--- src/rtl/prior_state_serial.sv ---
// Serial Kalman predict step: x_prior = F*x_post + G*u.
// Two signed multipliers, one row per two cycles, five-cycle cadence.
`ifndef FXP_N
`define FXP_N 16
`endif
`ifndef FXP_FRAC
`define FXP_FRAC 8
`endif

module prior_state_serial #(
   parameter int N    = `FXP_N,
   parameter int FRAC = `FXP_FRAC
) (
   input  logic                clk,
   input  logic                rst_n,
   input  logic                start,
   input  logic signed [N-1:0] x00_post,
   input  logic signed [N-1:0] x10_post,
   input  logic signed [N-1:0] f00,
   input  logic signed [N-1:0] f01,
   input  logic signed [N-1:0] f10,
   input  logic signed [N-1:0] f11,
   input  logic signed [N-1:0] g00,
   input  logic signed [N-1:0] g10,
   input  logic signed [N-1:0] u00,
   output logic                busy,
   output logic                done,
   output logic signed [N-1:0] X00_prior,
   output logic signed [N-1:0] X10_prior
);

   typedef enum logic [2:0] {IDLE, R0A, R0B, R1A, R1B} state_t;

   state_t state_q;

   logic signed [N-1:0]   x00_q, x10_q;
   logic signed [N-1:0]   f00_q, f01_q, f10_q, f11_q;
   logic signed [N-1:0]   g00_q, g10_q, u00_q;
   logic signed [2*N-1:0] acc_q;
   logic signed [N-1:0]   X00_q, X10_q;
   logic                  done_q;

   logic signed [N-1:0]   ma_a, ma_b, mb_a, mb_b;
   logic signed [2*N-1:0] p0, p1, sum_d;

   // Select multiplier operands for the current phase and form the 2N-bit sum
   always_comb begin
      ma_a  = f00_q;
      ma_b  = x00_q;
      mb_a  = f01_q;
      mb_b  = x10_q;
      unique case (state_q)
         R0B: begin
            ma_a = g00_q;
            ma_b = u00_q;
         end
         R1A: begin
            ma_a = f10_q;
            mb_a = f11_q;
         end
         R1B: begin
            ma_a = g10_q;
            ma_b = u00_q;
         end
         default: ;
      endcase
      p0 = (2*N)'(ma_a) * (2*N)'(ma_b);
      p1 = (2*N)'(mb_a) * (2*N)'(mb_b);
      if (state_q == R0A || state_q == R1A)
         sum_d = p0 + p1;
      else
         sum_d = acc_q + p0;
   end

   // Sequencer, operand capture, accumulator and registered results
   always_ff @(posedge clk) begin
      if (!rst_n) begin
         state_q <= IDLE;
         x00_q   <= '0;
         x10_q   <= '0;
         f00_q   <= '0;
         f01_q   <= '0;
         f10_q   <= '0;
         f11_q   <= '0;
         g00_q   <= '0;
         g10_q   <= '0;
         u00_q   <= '0;
         acc_q   <= '0;
         X00_q   <= '0;
         X10_q   <= '0;
         done_q  <= 1'b0;
      end else begin
         done_q <= 1'b0;
         unique case (state_q)
            IDLE: begin
               if (start) begin
                  x00_q   <= x00_post;
                  x10_q   <= x10_post;
                  f00_q   <= f00;
                  f01_q   <= f01;
                  f10_q   <= f10;
                  f11_q   <= f11;
                  g00_q   <= g00;
                  g10_q   <= g10;
                  u00_q   <= u00;
                  state_q <= R0A;
               end
            end
            R0A: begin
               acc_q   <= sum_d;
               state_q <= R0B;
            end
            R0B: begin
               X00_q   <= sum_d[FRAC+N-1:FRAC];
               state_q <= R1A;
            end
            R1A: begin
               acc_q   <= sum_d;
               state_q <= R1B;
            end
            R1B: begin
               X10_q   <= sum_d[FRAC+N-1:FRAC];
               done_q  <= 1'b1;
               state_q <= IDLE;
            end
            default: state_q <= IDLE;
         endcase
      end
   end

   assign busy      = (state_q != IDLE);
   assign done      = done_q;
   assign X00_prior = X00_q;
   assign X10_prior = X10_q;

endmodule

--- config.mk ---
export PLATFORM = asap7
export DESIGN_NAME = prior_state_serial
export DESIGN_NICKNAME = d
export VERILOG_FILES = /design/src/rtl/prior_state_serial.sv
export SDC_FILE = /design/constraint.sdc
export NUM_CORES = 2
export LEC_CHECK = 0
export BUFFER_PORTS_ARGS = -buffer_cell BUFx3_ASAP7_75t_R
export CORE_ASPECT_RATIO = 2
export CORE_UTILIZATION = 50
export CORNER = TC
export CTS_CLUSTER_DIAMETER = 15
export DETAILED_ROUTE_END_ITERATION = 16
export GPL_TIMING_DRIVEN = 0
export PLACE_DENSITY = 0.72
export SLEW_MARGIN = 20
export SYNTH_ARGS = -nofsm -noshare
export SYNTH_HDL_FRONTEND = slang
export SYNTH_SLANG_ARGS = --single-unit
--- constraint.sdc ---
# times in ps, capacitances in fF
create_clock -name clk -period 1540 [get_ports clk]
set_input_delay 154 -clock clk [delete_from_list [all_inputs] [get_ports clk]]
set_output_delay 154 -clock clk [all_outputs]
set_load 0.5 [all_outputs]
### Yosys cells after proc, flatten, opt, wreduce, memory -nomap -nowiden

Cells that the tools add are included.

* flip-flop bits (word level): 212
* input port bits: 147
* output and inout port bits: 34
* logic and storage cells: 36

* add/subtract/negate cells: 2
* $mul: 2
* equality and inequality tests: 5
* mux-type cells: 7
* reductions and logical operators: 6

Operators by type and width (number)
* adder 32 bit: 2
* multiplier 16 x 16 -> 32 bit: 2
* one-hot mux 16 bit (3 select lines): 1
* 2-to-1 mux 16 bit: 2
* 2-to-1 mux 32 bit: 1
* one-hot mux 3 bit (4 select lines): 1
* equality test 3 x 2 -> 1 bit (second input constant): 2
* OR reduction 2 bit: 2
* equality test 3 x 1 -> 1 bit (second input constant): 1
* equality test 3 bit (second input constant): 1
* zero test 3 bit: 1
* 2-to-1 mux 3 bit: 1
* nonzero test 3 bit: 1
* inequality test 2 bit (second input constant): 1
* AND reduction 2 bit: 1
* logical OR 1 bit: 1
* 2-to-1 mux 1 bit: 1

### Logic depth before layout (Yosys ltp)

* word-level depth: 6
* mapped depth: 50
* depth with buffers taken out: 44

### Worst setup path after synthesis

OpenSTA, ideal clock, no wires.

* path kind: flip-flop to flip-flop
* start: register state_q[0]
* end: register acc_q[23]
* setup time: 20.1 ps
* data arrival time: 1620.5 ps
* data required time: 1519.9 ps
* slack: -100.6 ps
* cell stages (with the launch flop): 47
* buffers on the path: 6
* cells stage by stage: DFFHQNx1 BUFx6f BUFx2 BUFx2 BUFx2 NAND2x1 OA211x2 AO221x1 BUFx2 BUFx2 NAND2x1 FAx1 FAx1 INVx1 FAx1 INVx1 FAx1 INVx1 [... 11 more ...] XNOR2x2 NAND2x1 FAx1 INVx1 FAx1 FAx1 INVx1 FAx1 XNOR2x2 XNOR2x2 XNOR2x2 XNOR2x2 XNOR2x2 XNOR2x2 XNOR2x2 XNOR2x2 XNOR2x1 OA211x2

* longest elaborated chain between the ends: 6
* elaborated cells between the ends (all ways): 15
* classes of those cells: 2 x add/sub; 2 x mul; 4 x eq/ne; 4 x mux; 3 x reduce/logical

Ends and longest elaborated chain
* start: declaration: line 34 `state_t state_q;`
* start signal: assignment: line 78 `state_q <= IDLE;`
* start signal: assignment: line 106 `state_q <= R0A;`
* start signal: assignment: line 111 `state_q <= R0B;`
* equality test 3 x 2 -> 1 bit or equality test 3 bit (tied branches): line 52 `unique case (state_q)`
* OR reduction 2 bit (no line)
* 2-to-1 mux 16 bit: line 52
* multiplier 16 x 16 -> 32 bit: line 67 `p0 = (2*N)'(ma_a) * (2*N)'(ma_b);`
* adder 32 bit, on equally long branches: line 72, 70
* 2-to-1 mux 32 bit: line 69 `if (state_q == R0A || state_q == R1A)`
* end signal: assignment: line 110 `acc_q <= sum_d;`
* end signal: assignment: line 118 `acc_q <= sum_d;`
* end: declaration: line 39 `logic signed [2*N-1:0] acc_q;`

Parallel ways exist; a longest one is shown, timed or not.
A chain may end at the register's enable or synchronous reset.

### Final worst setup path

* start: register state_q[1]
* end: register acc_q[23]

The elaborated chain is that of the path after synthesis.

==> summary.md <==
| Metric | Value |
|---|---|
| RR Startpoint | `state_q[1]` |
| Final hold violation count | `0` |
| Drt first-iter violations | `594` |
| Status | `complete, but fails checks` |
| Hold Crit Endpoint | `acc_q[3]` |
| Core Region | `746 um^2` |
| Die H | `40.8 um` |
| Max Slew Vio Count | `0` |
| Final setup viols | `1` |
| I/O Buffers | `178` |
| Startpoint Class | `flip-flop` |
| Placed cells | `3,723` |
| Largest net degree at the start of global routing | `27` |
| Router iterations before antenna repair | `4` |
| DRT antenna net count | `0` |
| Hold/Removal Path Class | `reg -> reg` |
| Cells after Synth | `3,259` |
| Clock sinks | `204` |
| Die ar. | `874 um^2` |
| Drt drc | `0` |
| Dpl ws | `-310 ps` |
| Top_reg_cell synth | `DFFHQNx1` |
| CP top delay family | `adder cells` |
| Flop and latch count out of synthesis | `204` |
| Req. time, crit path | `1610 ps` |
| Cell area after synthesis | `377 um^2` |
| CP dominant cell by count | `XNOR2x2` |
| Fin cells | `3,878` |
| Standard-cell row count | `143` |
| H-tree level count | `1` |
| Routed wire per std cell | `2.63 um` |
| M2 Routed Length | `2540 um` |
| Seq/Total Area, Yosys | `15.8%` |
| CTS tree | `done` |
| Top-area cell type share of the netlist area | `20.5%` |
| Commonest non-fill, non-tap cell in the layout | `INVx1` |
| Commonest non-fill, non-tap cells in the layout | `INVx1, FAx1, BUFx3` |
| Longest Clk Path Bufs | `3` |
| R2R cell count | `46` |
| Synth area leader | `FAx1` |
| Relative slew slack | `62.2%` |
| CP max FO | `10` |
| First-pass GRT wire length | `15,100 um` |
| Max-cap viol count | `0` |
| Syn_nets | `3,784` |
| CTS clk-pin slew, worst paths | `19 ps` |
| Max frequency | `0.601 GHz` |
| WHS Path Cells | `2` |
| DP HPWL | `8590 um` |
| WL M3 | `6240 um` |
| Clock Latency Late Sink | `89 ps` |
| Antenna diodes | `0` |
| Fin nets | `4,111` |
| GRT Total Usage | `14.2%` |
| Avg Cell Area, Syn | `0.116 um^2` |
| Vias in the first global route | `26,928` |
| Area contributors post-synth | `FAx1, DFFHQNx1, XNOR2x2` |
| Final Worst Setup Slack | `-125 ps` |
| Routed wl M4 | `701 um` |
| Failing checks | `negative setup slack` |
| IO Pins | `181` |
| CP Data Arrival Time | `1735 ps` |
| Die X | `21.4 um` |
| Root Buffer | `BUFx8` |
| Congestion Overflow GR | `0` |
| WHS | `67.8 ps` |
| Final Cycle Share | `108%` |
| CP Class | `reg -> reg` |
| Async S/R FF share, synth | `0%` |
| WL final | `10,200 um` |
| Slowest-stage cell, CP | `FAx1` |
| Worst path bufs/invs | `12` |
| Total CTS buffers | `13` |
| Initial Util | `50.5%` |
| Share of layout cells above drive strength 1 | `43.1%` |
| Layout area overhead | `12.4%` |
| Via density | `7.16` |
| Yosys cell types | `46` |
| DR vias | `27,765` |
| Hold Crit Start | `acc_q[3]` |
| Setup slack, reg-to-reg | `-125 ps` |
| Largest stage delay, worst path | `90 ps` |
| Ys Warns | `1` |
| Reg-to-Reg End | `acc_q[23]` |
| Unrepaired setup endpoints after global routing | `true` |
| Crit end category | `flip-flop` |
| Tmin final | `1665 ps` |
| Final clock skew | `11.9 ps` |
| GP Congestion | `0.684` |
| Slew @ Worst Pin | `121 ps` |
[logic make-up after synthesis]
logic type / after synthesis / share of synthesized area (%)
and+or+nand+nor: 924 / 21.6
buffers and inverters: 892 / 12.1
AOI/OAI and AO/OA: 519 / 15.8
adders and majority gates: 427 / 22.2
xor gates and xnor gates: 293 / 12.5
DFF: 204 / 15.8
[metrics by stage]
step                      cell area (um^2)  util [%]  TNS (ps)
after CTS                              419      56.1      -162
after floorplan                        379         -     -8.58
after global placement                 402      53.9     -1074
after global routing                   423      56.7      -228
final                                  423      56.7      -125
after detailed placement               402      53.9     -1255
[worst max path at each step]
stage | endpoint | cells past startpoint | slack (ps) | from
after floorplan | acc_q[23] | 44 | -7 | state_q[1]
after global placement | acc_q[23] | 45 | -295 | state_q[2]
after detailed placement | acc_q[23] | 45 | -310 | state_q[2]
after CTS | acc_q[23] | 46 | -162 | state_q[1]
after global routing | acc_q[23] | 45 | -191 | state_q[1]
final | acc_q[23] | 46 | -125 | state_q[1]
[worst min-delay path, stage by stage, from the launching register on]
cell and delay (ps):
DFFHQNx1 53, AO21x1 19, AOI21x1 10
[registers in the layout, indices dropped and copies added, names as in the netlist, 16 cells and up]
name and flops:
acc_q 24, X10_prior 16, f00_q 16, X00_prior 16, u00_q 16, mb_b 16
x00_q 16, g10_q 16, f01_q 16, f11_q 16, f10_q 16, g00_q 16
[synthesized netlist by cell type, types with 9 or more instances]
master	n
AND2x2	250
AND3x1	61
AO21x1	134
AO221x1	25
AOI21x1	32
BUFx2	189
BUFx3	11
DFFHQNx1	204
FAx1	378
INVx1	684
MAJx2	49
NAND2x1	251
NOR2x1	197
OA211x2	199
OA21x2	66
OA22x2	9
OR2x2	94
OR3x1	47
OR4x1	9
XNOR2x2	195
XOR2x2	86
[timing repair]
action                                  CTS  global route
hold endpoints to repair                  0             0
setup buffers                           102            34
hold buffers                              0             0
pin swaps                                77            94
resized for setup                        66            35
endpoints found under the setup margin   19             5
gates cloned                              1             0
[metal layers]
layer	global-route usage (%)	vias up	share of wire, %
M6	0.00719	4	0
M2	22.9	16060	25
M5	5.98	6	6.7
M3	36.7	1578	61
M4	1.53	301	6.9
M1	-	9816	-
M7	0.330	-	0.27
[cell type report]
cell class              instances  area [um^2]
plain buffers                 202         18.7
clock buffers                  16         3.95
clock inverters                 5         1.08
fillers                      4022          323
inverters                     687         30.2
multi-input cells            2163          273
flip-flops and latches        204         59.5
well taps                     286         8.34
repair buffers                315         28.2
Power is not shown: default switching activity piles up to over one toggle a cycle in this logic, so the estimate is an artifact.
